<file path="config.mk">
export PLATFORM = asap7
export DESIGN_NAME = reg_ram_arbiter
export DESIGN_NICKNAME = d
export VERILOG_FILES = /design/src/rtl/reg_ram_arbiter_pkg.sv /design/src/rtl/reg_ram_arbiter_rr_arb2.sv /design/src/rtl/reg_ram_arbiter.sv
export SDC_FILE = /design/constraint.sdc
export NUM_CORES = 1
export LEC_CHECK = 0
export BUFFER_PORTS_ARGS = -buffer_cell BUFx2_ASAP7_75t_R
export CAP_MARGIN = 20
export CORE_ASPECT_RATIO = 1.1
export CORE_UTILIZATION = 45
export CORNER = TC
export CTS_CLUSTER_DIAMETER = 30
export DETAILED_ROUTE_END_ITERATION = 10
export GPL_TIMING_DRIVEN = 0
export MAX_ROUTING_LAYER = M5
export PLACE_DENSITY = 0.76
export SLEW_MARGIN = 10
export SYNTH_ARGS = -nofsm -noshare
export SYNTH_HDL_FRONTEND = slang
export SYNTH_SLANG_ARGS = --single-unit
</file>
<file path="constraint.sdc">
# times in ps, capacitances in fF
create_clock -name clk -period 358 [get_ports clk]
set_input_delay 53.7 -clock clk [delete_from_list [all_inputs] [get_ports clk]]
set_output_delay 53.7 -clock clk [all_outputs]
set_load 2 [all_outputs]
</file>
<file path="src/rtl/reg_ram_arbiter_pkg.sv">
// Shared definitions for the register-RAM arbiter slice.
//  - RAM geometry of the 4-byte register RAM
//  - arbiter FSM state codes (2-bit, legacy-compatible constants)
//  - small helpers used by the top and the round-robin sub-module
package reg_ram_arbiter_pkg;

  localparam int unsigned REG_RAM_ADDR_W = 2;
  localparam int unsigned REG_RAM_DATA_W = 8;

  localparam logic [1:0] ARB_IDLE   = 2'd0;
  localparam logic [1:0] ARB_ACCESS = 2'd1;
  localparam logic [1:0] ARB_RESP   = 2'd2;

  // Requester ids
  localparam logic PORT_CPU   = 1'b0;
  localparam logic PORT_DEBUG = 1'b1;

  // One-hot grant vector for a single requester id.
  function automatic logic [1:0] port_onehot(logic id);
    return id ? 2'b10 : 2'b01;
  endfunction

endpackage

</file>
<file path="src/rtl/reg_ram_arbiter_rr_arb2.sv">
// Two-way round-robin arbiter.
//  valid[1:0]  requests from port 0 / port 1
//  last_grant  id of the port that won most recently
//  enable      arbitration allowed this cycle (arbiter idle)
//  grant[1:0]  one-hot grant, all zero when disabled or nothing valid
module reg_ram_arbiter_rr_arb2
  import reg_ram_arbiter_pkg::*;
(
  input  logic [1:0] valid,
  input  logic       last_grant,
  input  logic       enable,
  output logic [1:0] grant
);

  always_comb begin
    grant = 2'b00;
    if (enable) begin
      case (valid)
        2'b01:   grant = port_onehot(PORT_CPU);
        2'b10:   grant = port_onehot(PORT_DEBUG);
        // Tie: the port that did not win last time goes first.
        2'b11:   grant = port_onehot(~last_grant);
        default: grant = 2'b00;
      endcase
    end
  end

endmodule

</file>
<file path="src/rtl/reg_ram_arbiter.sv">
// Register-RAM arbiter: shares the 4-byte register RAM between the CPU control
// unit (port 0) and the debug/scan port (port 1).
//  clk, rst                      clock, asynchronous active-high reset
//  reqN_valid/we/addr/wdata      command from port N (held until reqN_ready)
//  reqN_ready                    command accepted this cycle (combinational)
//  reqN_done                     one-cycle completion pulse
//  reqN_rdata                    last read data for port N, held between reads
//  ram_addr/ram_data_in/ram_we/ram_en   registered RAM drive
//  ram_data_out                  combinational RAM read data
// One transaction in flight, fixed cadence IDLE -> ACCESS -> RESP -> IDLE.
module reg_ram_arbiter
  import reg_ram_arbiter_pkg::*;
#(
  parameter int unsigned ADDR_W = REG_RAM_ADDR_W,
  parameter int unsigned DATA_W = REG_RAM_DATA_W
) (
  input  logic              clk,
  input  logic              rst,
  // Port 0: CPU control unit
  input  logic              req0_valid,
  input  logic              req0_we,
  input  logic [ADDR_W-1:0] req0_addr,
  input  logic [DATA_W-1:0] req0_wdata,
  output logic              req0_ready,
  output logic              req0_done,
  output logic [DATA_W-1:0] req0_rdata,
  // Port 1: debug/scan
  input  logic              req1_valid,
  input  logic              req1_we,
  input  logic [ADDR_W-1:0] req1_addr,
  input  logic [DATA_W-1:0] req1_wdata,
  output logic              req1_ready,
  output logic              req1_done,
  output logic [DATA_W-1:0] req1_rdata,
  // RAM side
  output logic [ADDR_W-1:0] ram_addr,
  output logic [DATA_W-1:0] ram_data_in,
  output logic              ram_we,
  output logic              ram_en,
  input  logic [DATA_W-1:0] ram_data_out
);

  logic [1:0]        state_q, state_d;
  logic              last_grant_q;
  logic              winner_q;
  logic [1:0]        grant;
  logic              arb_enable;
  logic              accept;
  logic              win_id;
  logic              win_we;
  logic [ADDR_W-1:0] win_addr;
  logic [DATA_W-1:0] win_wdata;
  logic              in_access;

  // Reset gates the enable so ready stays low for the whole reset pulse.
  assign arb_enable = (state_q == ARB_IDLE) && !rst;

  reg_ram_arbiter_rr_arb2 u_rr_arb2 (
    .valid      ({req1_valid, req0_valid}),
    .last_grant (last_grant_q),
    .enable     (arb_enable),
    .grant      (grant)
  );

  assign req0_ready = grant[0];
  assign req1_ready = grant[1];
  assign accept     = |grant;
  assign win_id     = grant[1];
  assign in_access  = (state_q == ARB_ACCESS);

  // Winning command fields, sampled only on accept.
  always_comb begin
    win_we    = req0_we;
    win_addr  = req0_addr;
    win_wdata = req0_wdata;
    if (win_id) begin
      win_we    = req1_we;
      win_addr  = req1_addr;
      win_wdata = req1_wdata;
    end
  end

  always_comb begin
    state_d = state_q;
    case (state_q)
      ARB_IDLE:   state_d = accept ? ARB_ACCESS : ARB_IDLE;
      ARB_ACCESS: state_d = ARB_RESP;
      ARB_RESP:   state_d = ARB_IDLE;
      default:    state_d = ARB_IDLE;
    endcase
  end

  always_ff @(posedge clk or posedge rst) begin
    if (rst) begin
      state_q      <= ARB_IDLE;
      last_grant_q <= 1'b1;
      winner_q     <= 1'b0;
      ram_en       <= 1'b0;
      ram_we       <= 1'b0;
      ram_addr     <= '0;
      ram_data_in  <= '0;
    end else begin
      state_q <= state_d;
      // The RAM drive registers double as the command latch: loaded on
      // accept, so en/we are high exactly for the ACCESS cycle and the
      // address/data hold their last value afterwards.
      ram_en  <= accept;
      ram_we  <= accept & win_we;
      if (accept) begin
        last_grant_q <= win_id;
        winner_q     <= win_id;
        ram_addr     <= win_addr;
        ram_data_in  <= win_wdata;
      end
    end
  end

  // Done pulses in RESP; read data captured at the end of ACCESS.
  always_ff @(posedge clk or posedge rst) begin
    if (rst) begin
      req0_done  <= 1'b0;
      req1_done  <= 1'b0;
      req0_rdata <= '0;
      req1_rdata <= '0;
    end else begin
      req0_done <= in_access & ~winner_q;
      req1_done <= in_access & winner_q;
      if (in_access && !ram_we) begin
        if (winner_q) begin
          req1_rdata <= ram_data_out;
        end else begin
          req0_rdata <= ram_data_out;
        end
      end
    end
  end

endmodule

</file>
<file path="asap7_excerpts/config.mk">
# Some lines of asap7/config.mk
# A value set with ?= is a default, which the design's own settings replace.
export DONT_USE_CELLS          = *x1p*_ASAP7* *xp*_ASAP7*
export DONT_USE_CELLS          += SDF* ICG*
export PLACE_DENSITY ?= 0.60
export MIN_ROUTING_LAYER       ?= M2
export MIN_CLK_ROUTING_LAYER   ?= M4
export MAX_ROUTING_LAYER       ?= M7
</file>
<file path="asap7_excerpts/tech.lef">
# Some lines of asap7/lef/asap7_tech_1x_201209.lef
LAYER M1
  TYPE ROUTING ;
  DIRECTION VERTICAL ;
  PITCH 0.036 ;
  WIDTH 0.018 ;
END M1
LAYER M2
  TYPE ROUTING ;
  DIRECTION HORIZONTAL ;
  WIDTH 0.018 ;
  PITCH 0.045 0.036 ;
END M2
LAYER M3
  TYPE ROUTING ;
  DIRECTION VERTICAL ;
  PITCH 0.036 ;
  WIDTH 0.018 ;
END M3
LAYER M4
  TYPE ROUTING ;
  DIRECTION HORIZONTAL ;
  PITCH 0.048 ;
  WIDTH 0.024 ;
END M4
LAYER M5
  TYPE ROUTING ;
  DIRECTION VERTICAL ;
  PITCH 0.048 ;
  WIDTH 0.024 ;
END M5
LAYER M6
  TYPE ROUTING ;
  DIRECTION HORIZONTAL ;
  PITCH 0.064 ;
  WIDTH 0.032 ;
END M6
LAYER M7
  TYPE ROUTING ;
  DIRECTION VERTICAL ;
  PITCH 0.064 ;
  WIDTH 0.032 ;
  TYPE ROUTING ;
  DIRECTION VERTICAL ;
END M7
# Some lines of asap7/lef/asap7sc7p5t_28_R_1x_220121a.lef
SITE asap7sc7p5t
  CLASS CORE ;
  SIZE 0.054 BY 0.270 ;
END asap7sc7p5t
</file>
<file path="asap7_excerpts/setRC.tcl">
# Some lines of asap7/setRC.tcl
# Resistance in kohm and capacitance in fF, per um of wire. Final timing uses extracted values instead.
set_layer_rc -layer M2 -resistance 4.62311E-02 -capacitance 1.84542E-01
set_layer_rc -layer M3 -resistance 3.63251E-02 -capacitance 1.53955E-01
set_layer_rc -layer M4 -resistance 2.03083E-02 -capacitance 1.89434E-01
set_layer_rc -layer M5 -resistance 1.93005E-02 -capacitance 1.71593E-01
set_layer_rc -layer M6 -resistance 1.18619E-02 -capacitance 1.76146E-01
set_layer_rc -layer M7 -resistance 1.25311E-02 -capacitance 1.47030E-01
set_wire_rc -signal -resistance 3.23151E-02 -capacitance 1.73323E-01
set_wire_rc -clock -resistance 5.13971E-02 -capacitance 1.44549E-01
</file>
<file path="asap7_excerpts/cells.lib">
/* Excerpt of the cell library that the flow read, with its values unchanged. It holds, for a
   selection of cell families, the type with the most instances after synthesis of run 1. Some cells
   of the worst setup path after layout of run 1 are included. Delay tables are given for some arcs
   of that path, cut to the rows and columns near its slews and loads. The other tables are samples,
   cut to their first index points. Units and nominal conditions, the same in each file, are given
   once. Other cells, attributes and tables are omitted. */
/* asap7/lib/NLDM/asap7sc7p5t_AO_RVT_TT_nldm_211120.lib.gz */
library (asap7sc7p5t_AO_RVT_TT_nldm_211120) {
  delay_model : table_lookup;
  capacitive_load_unit (1,ff);
  leakage_power_unit : "1pW";
  time_unit : "1ps";
  voltage_unit : "1V";
  nom_temperature : 25;
  nom_voltage : 0.7;
  operating_conditions (PVT_0P7V_25C) {
    process : 1;
    temperature : 25;
    voltage : 0.7;
  }
  cell (AO21x1_ASAP7_75t_R) {
    area : 0.08748;
    leakage_power () {
      value : 121.333;
    }
    pin (Y) {
      direction : output;
      function : "(A1 * A2) + (B)";
      max_capacitance : 46.08;
    }
    pin (A1) {
      direction : input;
      capacitance : 0.556025;
    }
    pin (A2) {
      direction : input;
      capacitance : 0.57002;
    }
    pin (B) {
      direction : input;
      capacitance : 0.570737;
    }
  }
}
/* asap7/lib/NLDM/asap7sc7p5t_INVBUF_RVT_TT_nldm_220122.lib.gz */
library (asap7sc7p5t_INVBUF_RVT_TT_nldm_211120) {
  lu_table_template (delay_template_7x7_x1) {
    variable_1 : input_net_transition;
    variable_2 : total_output_net_capacitance;
  }
  cell (BUFx2_ASAP7_75t_R) {
    area : 0.0729;
    pin (Y) {
      direction : output;
      function : "A";
      max_capacitance : 92.16;
      timing () {
        related_pin : "A";
        timing_sense : positive_unate;
        timing_type : combinational;
        cell_rise (delay_template_7x7_x1) {
          index_1 ("5, 10");
          index_2 ("1.44, 2.88, 5.76");
          values ( \
            "17.1391, 20.4947, 26.5415", \
            "18.9382, 22.2233, 28.3809" \
          );
        }
      }
    }
    pin (A) {
      direction : input;
      capacitance : 0.534279;
    }
  }
  cell (INVx1_ASAP7_75t_R) {
    area : 0.04374;
    leakage_power () {
      value : 51.1588;
    }
    pin (Y) {
      direction : output;
      function : "!A";
      max_capacitance : 46.08;
      timing () {
        related_pin : "A";
        timing_sense : negative_unate;
        timing_type : combinational;
        cell_fall (delay_template_7x7_x1) {
          index_1 ("40, 80");
          index_2 ("2.88, 5.76");
          values ( \
            "24.5832, 35.049", \
            "33.1966, 47.1425" \
          );
        }
      }
    }
    pin (A) {
      direction : input;
      capacitance : 0.619928;
    }
  }
  cell (INVx2_ASAP7_75t_R) {
    area : 0.05832;
    pin (Y) {
      direction : output;
      function : "!A";
      max_capacitance : 92.16;
      timing () {
        related_pin : "A";
        timing_sense : negative_unate;
        timing_type : combinational;
        cell_rise (delay_template_7x7_x1) {
          index_1 ("20, 40, 80");
          index_2 ("1.44, 2.88");
          values ( \
            "11.0707, 14.8192", \
            "14.8689, 20.0835", \
            "20.0249, 27.2426" \
          );
        }
      }
    }
    pin (A) {
      direction : input;
      capacitance : 1.19281;
    }
  }
}
/* asap7/lib/NLDM/asap7sc7p5t_OA_RVT_TT_nldm_211120.lib.gz */
library (asap7sc7p5t_OA_RVT_TT_nldm_211120) {
  cell (OA21x2_ASAP7_75t_R) {
    area : 0.10206;
    leakage_power () {
      value : 177.822;
    }
    pin (Y) {
      direction : output;
      function : "(A1 * B) + (A2 * B)";
      max_capacitance : 92.16;
    }
    pin (A1) {
      direction : input;
      capacitance : 0.554684;
    }
    pin (A2) {
      direction : input;
      capacitance : 0.584891;
    }
    pin (B) {
      direction : input;
      capacitance : 0.572654;
    }
  }
}
/* asap7/lib/NLDM/asap7sc7p5t_SEQ_RVT_TT_nldm_220123.lib */
library (asap7sc7p5t_SEQ_RVT_TT_nldm_220123) {
  lu_table_template (delay_template_7x7) {
    variable_1 : input_net_transition;
    variable_2 : total_output_net_capacitance;
  }
  power_lut_template (passive_power_template_7x1) {
    variable_1 : input_transition_time;
  }
  cell (DFFASRHQNx1_ASAP7_75t_R) {
    area : 0.37908;
    leakage_power () {
      value : 288.555;
    }
    pin (QN) {
      direction : output;
      function : "IQN";
      max_capacitance : 46.08;
      timing () {
        related_pin : "CLK";
        timing_sense : non_unate;
        timing_type : rising_edge;
        cell_rise (delay_template_7x7) {
          index_1 ("10, 20, 40");
          index_2 ("2.88, 5.76, 11.52");
          values ( \
            "66.7304, 80.8384, 105.117", \
            "70.0939, 84.197, 108.496", \
            "75.668, 89.7751, 114.05" \
          );
        }
      }
    }
    pin (CLK) {
      direction : input;
      capacitance : 0.462899;
      internal_power () {
        when : "(!D * !RESETN * !SETN * !QN)";
        rise_power (passive_power_template_7x1) {
          index_1 ("5, 10");
          values ( \
            "0.267014, 0.264108" \
          );
        }
      }
    }
    pin (D) {
      direction : input;
      capacitance : 0.561679;
    }
    pin (RESETN) {
      direction : input;
      capacitance : 0.73979;
    }
    pin (SETN) {
      direction : input;
      capacitance : 1.07945;
    }
    ff (IQN,IQNN) {
      clear : "!SETN";
      clocked_on : "CLK";
      next_state : "!D";
      preset : "!RESETN";
    }
  }
}
/* asap7/lib/NLDM/asap7sc7p5t_SIMPLE_RVT_TT_nldm_211120.lib.gz */
library (asap7sc7p5t_SIMPLE_RVT_TT_nldm_211120) {
  lu_table_template (delay_template_7x7_x1) {
    variable_1 : input_net_transition;
    variable_2 : total_output_net_capacitance;
  }
  cell (NAND2x1_ASAP7_75t_R) {
    area : 0.08748;
    leakage_power () {
      value : 91.2355;
    }
    pin (Y) {
      direction : output;
      function : "(!A) + (!B)";
      max_capacitance : 46.08;
    }
    pin (A) {
      direction : input;
      capacitance : 0.990183;
    }
    pin (B) {
      direction : input;
      capacitance : 0.990331;
    }
  }
  cell (OR2x2_ASAP7_75t_R) {
    area : 0.08748;
    pin (Y) {
      direction : output;
      function : "(A) + (B)";
      max_capacitance : 92.16;
      timing () {
        related_pin : "A";
        timing_sense : positive_unate;
        timing_type : combinational;
        cell_fall (delay_template_7x7_x1) {
          index_1 ("10, 20");
          index_2 ("1.44, 2.88, 5.76, 11.52");
          values ( \
            "24.6665, 28.09, 33.7801, 43.8243", \
            "27.2694, 30.695, 36.3814, 46.4346" \
          );
        }
      }
    }
    pin (A) {
      direction : input;
      capacitance : 0.506717;
    }
    pin (B) {
      direction : input;
      capacitance : 0.520764;
    }
  }
  cell (OR3x1_ASAP7_75t_R) {
    area : 0.08748;
    pin (Y) {
      direction : output;
      function : "(A) + (B) + (C)";
      max_capacitance : 46.08;
      timing () {
        related_pin : "A";
        timing_sense : positive_unate;
        timing_type : combinational;
        cell_fall (delay_template_7x7_x1) {
          index_1 ("20, 40, 80");
          index_2 ("2.88, 5.76");
          values ( \
            "39.1567, 49.4658", \
            "44.7739, 55.0552", \
            "53.1983, 63.8639" \
          );
        }
      }
    }
    pin (A) {
      direction : input;
      capacitance : 0.591509;
    }
    pin (B) {
      direction : input;
      capacitance : 0.553062;
    }
    pin (C) {
      direction : input;
      capacitance : 0.553348;
    }
  }
}
</file>
Use of the excerpt's cells after synthesis of run 1
{ "synth_cell_usage": {"columns": ["cell", "n", "total_area_um2"], "rows": [
  ["INVx1", 34, 1.487],
  ["DFFASRHQNx1", 33, 12.510],
  ["OA21x2", 26, 2.654],
  ["NAND2x1", 16, 1.400],
  ["AO21x1", 10, 0.875],
  ["BUFx2", 4, 0.292],
  ["OR3x1", 2, 0.175],
  ["INVx2", 2, 0.117],
  ["OR2x2", 1, 0.087],
  ["other types (14)", 44, 5.395],
  ["all cells", 172, 24.990]
]} }

Worst setup path after layout of run 1, arc by arc
Loads are pin plus wire capacitance. Wire resistance can move a delay away from a plain table lookup.
{ "layout_path_start": {"path_type": "register -> output", "launch_clk_at_ps": 50.2} }
{ "layout_arcs": {"columns": ["cell", "arc", "edges", "wire_delay_in_ps", "in_slew_ps", "fanout", "output_load_fF", "cell_delay_ps", "t_out_ps"], "rows": [
  ["DFFASRHQNx1", "CLK->QN", "rise->rise", 0.0, 30.8, 5, 3.33, 75.1, 125.4],
  ["INVx1", "A->Y", "rise->fall", 0.3, 43.9, 4, 2.93, 25.5, 151.2],
  ["OR3x1", "A->Y", "fall->fall", 0.2, 29.6, 5, 4.83, 48.6, 200.0],
  ["BUFx6f", "A->Y", "fall->fall", 0.4, 41.1, 10, 7.65, 30.9, 231.3],
  ["OR2x2", "A->Y", "fall->fall", 0.2, 15.0, 3, 4.13, 31.7, 263.1],
  ["INVx2", "A->Y", "fall->rise", 0.3, 21.2, 1, 0.56, 9.0, 272.5],
  ["BUFx2", "A->Y", "rise->rise", 0.0, 8.9, 1, 2.12, 20.0, 292.5]
]} }
{ "layout_capture": {"arrival_ps": 292.7, "required_ps": 304.3, "setup_slack_ps": 11.6} }

==> flow_metrics.tcl, run 1 <==
set metrics [dict create \
    status "completed" \
    worstPathRequired_ps 304 \
    finalCriticalPeriod_ps 346 \
    num_antenna_cells 0 \
    dp_cells 327 \
    cts-root-buf "BUFx2" \
    cp_max_fo 10 \
    grt_pass1_vias 1804 \
    post_cts_resized 0 \
    drt_iter0_drc 24 \
    async_flop_share 1.00 \
    setup_ws_ps 11.6 \
    rsz0062_at_grt "false" \
    portBuffers 65 \
    drc_errors 0 \
    syn_inst 172 \
    cp_slowest_cell "DFFASRHQNx1" \
    arrival_ps 293 \
    path_class "flop to output port" \
    rows 28 \
    wirelength_um 503 \
    path_delay_family "buffers and inverters" \
    fmax_mhz 2890 \
    synth.yosys.seq_area_share 0.501 \
    syn2layout_area_growth_pct 35.9 \
    whs_path_depth 3 \
    cts_setup_buffers 0 \
    layout-drive-gt1-share 0.502 \
    crit_cells 6 \
    p_leak_nw 23.8 \
    crit_path_cell_trace "INVx1 > OR3x1 > BUFx6f > OR2x2 > INVx2 > BUFx2" \
    clock-sinks 33 \
    synthDistinctLibCells 23 \
    tritoncts "done" \
    hold_violations 0 \
    crit_buf_inv 4 \
    die_h_um 9.82 \
    gp_congestion 0.591 \
    yosys_warnings 1 \
    path_clk_slew_ps 31 \
    synth_area_um2 25.0 \
    startpoint_type "flop" \
    die_w_um 9.11 \
    relSlewSlack 0.646 \
    cap_violations 0 \
    grt_use_total 0.0939 \
    grt-ovfl-total 0 \
    grt_first_pass_wirelength_um 821 \
    h-tree-depth 2 \
    finalClockSkew_ps 4.11 \
    dr.pass1.iters 2 \
    multi_input_area_um2 9.35 \
    grt_max_degree 13 \
    regToRegSetupSlack_ps 111 \
    peakVddDrop_uv 2800 \
    register_area_um2 12.5 \
    insertion_delay_ps 50 \
    total_power_uw 469 \
    die_area_um2 89.4 \
    place_ws_ps 72.2 \
    dp_hpwl_um 396 \
    finalNonFillerCells 335 \
    postSynthRegisterBits 33 \
    num_vias 1927 \
    fillers 299 \
    wire_per_inst_um 1.50 \
    min_period_over_period 0.968 \
    worstMarginPinSlew_ps 113 \
    cp_slowest_stage_delay_ps 75 \
    ant_nets 0 \
    start_util 0.467 \
    drv_slew 0 \
    setup_tns_ps 0 \
    coreArea_um2 53.5 \
    postLayoutCoreUtil 0.635 \
    cts_buffers 5 \
    via_per_inst 5.75 \
    cts.path.max_buffers 2 \
    layout.nets 312 \
    synth_flop_cell "DFFASRHQNx1" \
    hp-class "input port to flop" \
    syn_area_per_cell_um2 0.145 \
    pin_count 66 \
    finalSetupViolCount 0 \
    cp-end-kind "output port" \
    ctsHoldBuffers 0 \
    p_per_area_nw_per_um2 13800 \
    rr_worst_depth 6 \
]
-- layout by cell type (no fill, tap or decap), drive strengths merged, types with 4 or more instances in the layout --
| master | n |
|---|---|
| AO21 | 10 |
| OA22 | 10 |
| NAND2 | 16 |
| INV | 37 |
| TIEHI | 33 |
| BUF | 87 |
| OA21 | 26 |
| DFFASRHQN | 33 |
| OA211 | 10 |
| OAI21 | 4 |
-- metrics by stage --
step | hold slack (ps) | area [um^2]
finish | 16.6 | 34.0
global route | 12.4 | 34.0
CTS | 14.9 | 34.0
detailed placement | 66.8 | 33.1
global placement | 64.7 | 32.8
floorplan | 55.9 | 26.4
-- cells in the mapped netlist, types with 2 or more instances --
library cell | count | area, um^2
OA21x2 | 26 | 2.65
AND3x1 | 3 | 0.262
OR4x2 | 2 | 0.233
OA211x2 | 10 | 1.17
NAND2x1 | 16 | 1.40
BUFx6f | 7 | 1.02
OR3x1 | 2 | 0.175
DFFASRHQNx1 | 33 | 12.5
OA22x2 | 10 | 1.46
AO21x1 | 10 | 0.875
INVx2 | 2 | 0.117
INVx1 | 34 | 1.49
OAI21x1 | 4 | 0.467
BUFx2 | 4 | 0.292
-- report_power, final --
| part | switching, mW | internal [mW] | total [mW] | leakage [nW] |
|---|---|---|---|---|
| Clock | 0.0368 | 0.0445 | 0.0812 | 1.13 |
| Sequential | 0.0270 | 0.162 | 0.189 | 6.05 |
| Combinational | 0.0921 | 0.107 | 0.199 | 16.6 |
-- area by class of cell --
type / count / share of cell area
tie cells: 33 / 0.0425
plain buffers: 12 / 0.0412
clock buffers: 8 / 0.0270
multi-input cells: 89 / 0.275
flip-flops and latches: 33 / 0.368
well taps: 56 / 0.0481
repair buffers: 67 / 0.148
inverters: 37 / 0.0498
-- worst reg2reg max path: cells and delay by family, from the launching register on --
| family | cells | stage delay [ps] |
|---|---|---|
| AND/OR/NAND/NOR | 2 | 60 |
| flip-flops | 1 | 75 |
| buffers and inverters | 3 | 73 |
| AO/OA/AOI/OAI | 1 | 23 |
-- per-layer routing --
| layer | wire (um) | vias up | track usage |
|---|---|---|---|
| M1 | - | 738 | - |
| M5 | 22 | 0 | 0.0277 |
| M2 | 191 | 1032 | 0.167 |
| M7 | 0 | - | - |
| M6 | 0 | 0 | - |
| M3 | 228 | 127 | 0.132 |
| M4 | 60 | 30 | 0.0305 |
-- state kept, by name (all words and copies together) (netlist names) --
signal,cells
last_grant_q,1
ram_addr,2
ram_data_in,8
ram_we,1
req0_done,1
req0_rdata,8
req1_done,1
req1_rdata,8
state_q,2
winner_q,1
-- final timing paths --
kind                                       from                         to
setup / recovery           state_q[1]$_DFF_PP0_                 req1_ready
hold / removal                          req0_we           ram_we$_DFF_PP0_
setup reg to reg           state_q[1]$_DFF_PP0_  req0_rdata[0]$_DFFE_PP0P_
hold reg to reg            winner_q$_DFFE_PP0P_       winner_q$_DFFE_PP0P_
max in group asynchronous                   rst  req0_rdata[6]$_DFFE_PP0P_
min in group asynchronous                   rst    ram_addr[1]$_DFFE_PP0P_
-- cell families (layout without fill, tap and decap cells) --
family | count (synthesis) | in the layout | synth area share
flops | 33 | 33 | 0.501
compound gates | 62 | 62 | 0.277
simple gates | 27 | 27 | 0.0974
other cells | 1 | 33 | 0.00175
buf+inv | 49 | 124 | 0.124
(Power assumes the default switching activity.)
==> run 2: changes to the inputs <==
CELL_PAD_IN_SITES_DETAIL_PLACEMENT = 1   (was not set)
CELL_PAD_IN_SITES_GLOBAL_PLACEMENT = 1   (was not set)
CORE_UTILIZATION = 40   (was 45)
PLACE_DENSITY = 0.84   (was 0.76)
==> run 2 against run 1 <==
Compared with the run above:
- fmax up 1.2%
- clock-buffer cell count stayed put
- via count fell by 2.2%
- total power up 0.31%
- highest routed layer unchanged
- global-route usage down 0.25 points
- largest cell class unchanged
- combinational power about the same
- flip-flop and latch count did not move
- routed wire length up 7.6%
==> flow_metrics.tcl, run 2 (same netlist as run 1, synthesis figures left out) <==
set metrics [dict create \
    status "completed" \
    cts_buffers 5 \
    die_h_um 10.3 \
    via_per_inst 5.52 \
    start_util 0.411 \
    fmax_mhz 2920 \
    crit_buf_inv 4 \
    rsz0062_at_grt "false" \
    clkPwrFrac 0.172 \
    arrival_ps 289 \
    grt_pass1_vias 1951 \
    die_w_um 9.54 \
    cts_setup_buffers 0 \
    top_regs "ram_data_in x8, req0_rdata x8, req1_rdata x8" \
    grt_max_degree 14 \
    cap_violations 0 \
    insertion_delay_ps 50 \
    setup_ws_ps 15.6 \
    finalSetupViolCount 0 \
    hp-class "input port to flop" \
    syn2layout_area_growth_pct 37.1 \
    num_antenna_cells 0 \
    cp_slowest_cell "DFFASRHQNx1" \
    path_class "flop to output port" \
    clock-sinks 33 \
    layout_commonest_cell "BUFx2" \
    m2_length_um 196 \
    cp-end-kind "output port" \
    intPower_uw 313 \
    cp_slowest_stage_delay_ps 73 \
    min-delay-start "req0_we" \
    h-tree-depth 2 \
    drt_iter0_drc 23 \
    regToRegStartpoint "state_q[1]$_DFF_PP0_" \
    crit_path_cell_trace "INVx1 > OR3x1 > BUFx6f > OR2x2 > INVx2 > BUFx2" \
    grt_use_total 0.0914 \
    gp_congestion 0.567 \
    seq_power_share 0.401 \
    crit_start "state_q[1]$_DFF_PP0_" \
    layout.nets 314 \
    coreArea_um2 60.8 \
    min_period_over_period 0.956 \
    rows 30 \
    worstPathRequired_ps 304 \
    layout-drive-gt1-share 0.505 \
    dp_hpwl_um 432 \
    path_clk_slew_ps 31 \
    die_area_um2 98.1 \
    path_delay_family "buffers and inverters" \
    setup_tns_ps 0 \
    switching_power_uw 157 \
    peakVddDrop_uv 2700 \
    m4_length_um 66 \
    p_per_area_nw_per_um2 13700 \
    cp_max_fo 10 \
    pin_count 66 \
    finalClockSkew_ps 3.85 \
    p_leak_nw 24.1 \
    cts.path.max_buffers 2 \
    dr.pass1.iters 2 \
    finalCriticalPeriod_ps 342 \
    relSlewSlack 0.677 \
    layout_common_cells "BUFx2 (74), INVx1 (34), DFFASRHQNx1 (33), TIEHIx1 (33), OA21x2 (26)" \
    grt_first_pass_wirelength_um 885 \
    drc_errors 0 \
    route.m3.wl_um 259 \
    ant_nets 0 \
    place_ws_ps 70.3 \
    worstMarginPinSlew_ps 103 \
    post_cts_resized 0 \
    wirelength_um 541 \
    tritoncts "done" \
    grt-ovfl-total 0 \
    hold_violations 0 \
    drv_slew 0 \
    portBuffers 65 \
    cts-root-buf "BUFx2" \
    num_vias 1884 \
    combPwrFrac 0.426 \
    p_sw_frac 0.333 \
    startpoint_type "flop" \
    wire_per_inst_um 1.59 \
    ctsHoldBuffers 0 \
]
## run 2: changes by cell type in the layout (fill, tap and decap cells not counted)
cell,previous run,this run
BUFx3,1,3
## run 2: final cells by class
| class | instances | area [um^2] |
|---|---|---|
| Buffer | 12 | 1.40 |
| Tap cell | 60 | 1.75 |
| Sequential cell | 33 | 12.5 |
| Multi-Input combinational cell | 89 | 9.35 |
| Clock buffer | 8 | 0.919 |
| Fill cell | 469 | 26.5 |
| Timing Repair Buffer | 69 | 5.21 |
| Inverter | 37 | 1.69 |
| Tie cell | 33 | 1.44 |
## run 2: path summary, 6_finish.rpt
check / slack (ps) / endpoint / cells past startpoint
worst max-delay path: 16 / req1_ready / 6
worst min-delay path: 16 / ram_we$_DFF_PP0_ / 3
worst max register to register: 114 / req0_rdata[0]$_DFFE_PP0P_ / 6
worst min register to register: 62 / winner_q$_DFFE_PP0P_ / 1
max in group asynchronous: 264 / req1_rdata[1]$_DFFE_PP0P_ / 3
min in group asynchronous: 22 / ram_data_in[6]$_DFFE_PP0P_ / 2
## run 2: layer usage
metal  vias up  share of wire  GRT usage
M3         112           0.48      0.142
M2        1005           0.36      0.141
M4          25           0.12     0.0400
M7           -              0          -
M1         742              -          -
M6           0              0          -
M5           0          0.035     0.0212
## run 2: power by group through the flow
stage / logic, mW / clock network [mW] / registers [mW]
after floorplan: 0.140 / 0 / 0.189
final: 0.200 / 0.0810 / 0.189
after CTS: 0.202 / 0.0823 / 0.189
after global routing: 0.211 / 0.0852 / 0.191
after detailed placement: 0.201 / 0 / 0.193
after global placement: 0.198 / 0 / 0.192
## run 2: per-stage QoR
step | area (um^2) | cells | hold slack (ps) | util | total power, mW
3_3_place_gp | 32.9 | 329 | 64.5 | 0.541 | 0.390
3_5_place_dp | 33.2 | 331 | 65.0 | 0.546 | 0.394
2_1_floorplan | 26.4 | 204 | 55.9 | - | 0.329
6_report | 34.3 | 341 | 16.1 | 0.564 | 0.470
5_1_grt | 34.3 | 341 | 13.3 | 0.564 | 0.488
4_1_cts | 34.1 | 339 | 14.2 | 0.561 | 0.473
## run 2: worst register-to-register path, stage by stage (launching register included)
cell and delay (ps):
DFFASRHQNx1 73, INVx1 25, OR4x2 46, BUFx6f 24, BUFx6f 23, NAND2x1 14
OA21x2 23
==> run 3: changes to the inputs <==
clock period = 349 ps   (was 358 ps; I/O delays follow)
==> run 3 against run 2 <==
Compared with the run above:
- clock-buffer cell count unchanged
- via count decreased by 0.85%
- utilization decreased by 0.14 points
- clock skew increased by 0.12 ps
- die area unchanged
- combinational power increased by 2%
- flip-flop and latch count unchanged
- critical path depth unchanged
- sequential share of layout area increased by 0.093 points
- critical path type unchanged
==> flow_metrics.tcl, run 3 (same netlist as run 1, synthesis figures left out) <==
set metrics [dict create \
    gp_congestion 0.567 \
    drv_slew 0 \
    path_clk_slew_ps 31 \
    crit_cells 6 \
    whs_path_depth 3 \
    startpoint_type "flop" \
    status "completed" \
    min_period_over_period 0.972 \
    die_area_um2 98.1 \
    dp_hpwl_um 432 \
    tritoncts "done" \
    rows 30 \
    cts-root-buf "BUFx2" \
    place_ws_ps 62.7 \
    setup_ws_ps 9.79 \
    postLayoutCoreUtil 0.562 \
    syn2layout_area_growth_pct 36.8 \
    dr.pass1.iters 2 \
    fmax_mhz 2950 \
    layout_common_cells "BUFx2 (74), INVx1 (34), DFFASRHQNx1 (33), TIEHIx1 (33), OA21x2 (26)" \
    regToRegSetupSlack_ps 108 \
    finalCriticalPeriod_ps 339 \
    wire_per_inst_um 1.59 \
    pin_count 66 \
    crit_end "req1_ready" \
    cp-end-kind "output port" \
    grt_pass1_vias 1945 \
    cts_buffers 5 \
    start_util 0.411 \
    setup_tns_ps 0 \
    rsz0062_at_grt "false" \
    via_per_inst 5.49 \
    regToRegStartpoint "winner_q$_DFFE_PP0P_" \
    clock-sinks 33 \
    path_delay_family "flip-flops" \
    die_w_um 9.54 \
    relSlewSlack 0.676 \
    layout-drive-gt1-share 0.504 \
    grt_max_degree 14 \
    die_h_um 10.3 \
    h-tree-depth 2 \
    p_leak_nw 23.9 \
    worstMarginPinSlew_ps 104 \
    num_antenna_cells 0 \
    arrival_ps 287 \
    top_regs "ram_data_in x8, req0_rdata x8, req1_rdata x8" \
    coreArea_um2 60.8 \
    peakVddDrop_uv 2770 \
    grt_first_pass_wirelength_um 887 \
    finalClockSkew_ps 3.98 \
    cap_violations 0 \
    drt_iter0_drc 19 \
    crit_buf_inv 4 \
    ant_nets 0 \
    p_per_area_nw_per_um2 14100 \
    wirelength_um 541 \
    grt-ovfl-total 0 \
    finalSetupViolCount 0 \
    cp_slowest_cell "DFFASRHQNx1" \
    cts.path.max_buffers 2 \
    portBuffers 65 \
    crit_path_cell_trace "INVx4 > OR3x1 > BUFx6f > OR2x2 > INVx2 > BUFx2" \
    grt_use_total 0.0918 \
    worstPathRequired_ps 297 \
    crit_start "state_q[0]$_DFF_PP0_" \
    insertion_delay_ps 50 \
    rr_worst_depth 6 \
    layout_commonest_cell "BUFx2" \
    path_class "flop to output port" \
    layout.nets 313 \
    hp-class "input port to flop" \
    drc_errors 0 \
    cp_max_fo 10 \
    num_vias 1868 \
    timing.rr.end "req0_rdata[0]$_DFFE_PP0P_" \
    hold_violations 0 \
    cp_slowest_stage_delay_ps 80 \
]
-- run 3: cell type report --
class / count / area (um^2)
inverters: 37 / 1.69
multi-input cells: 89 / 9.35
clock buffers: 8 / 0.919
well taps: 60 / 1.75
flip-flops and latches: 33 / 12.5
fillers: 470 / 26.6
repair buffers: 68 / 5.12
plain buffers: 12 / 1.40
tie cells: 33 / 1.44
-- run 3: per-layer routing --
metal,track usage,part of all wire,up-vias,wire [um]
M7,-,0,-,0
M6,-,0,0,0
M5,0.0212,0.035,0,19
M4,0.0400,0.12,25,63
M3,0.142,0.48,104,261
M2,0.142,0.36,999,197
M1,-,-,740,-
-- run 3: tightest hold or removal path, cell delays in order --
cell     delay (ps)
BUFx2            16
OAI21x1           7
AOI21x1           8
-- run 3: worst min path at each step --
stage / startpoint / endpoint / slack (ps)
floorplan: req0_we / ram_we$_DFF_PP0_ / 55
global placement: winner_q$_DFFE_PP0P_ / winner_q$_DFFE_PP0P_ / 64
detailed placement: winner_q$_DFFE_PP0P_ / winner_q$_DFFE_PP0P_ / 65
CTS: req0_we / ram_we$_DFF_PP0_ / 13
global route: req0_we / ram_we$_DFF_PP0_ / 12
finish: req0_we / ram_we$_DFF_PP0_ / 14
-- run 3: report_power, final --
group          total (mW)  internal, mW  switching, mW  leakage, nW
Clock              0.0833        0.0456         0.0377         1.13
Combinational       0.205         0.110         0.0953         16.8
Sequential          0.193         0.166         0.0276         6.05
-- run 3: what timing repair did --
action | in CTS | in global routing
endpoints found under the setup margin | 1 | 0
setup buffers | 1 | 0
gates resized for setup | 0 | 0
hold buffers | 0 | 0
-- run 3: metrics by stage --
stage,instances,cell area (um^2),power (mW),hold WS (ps)
2_1_floorplan,204,26.4,0.338,54.5
3_3_place_gp,329,32.9,0.400,64.5
3_5_place_dp,331,33.2,0.404,65.0
4_1_cts,340,34.2,0.486,12.9
5_1_grt,340,34.2,0.500,12.0
6_report,340,34.2,0.482,14.3
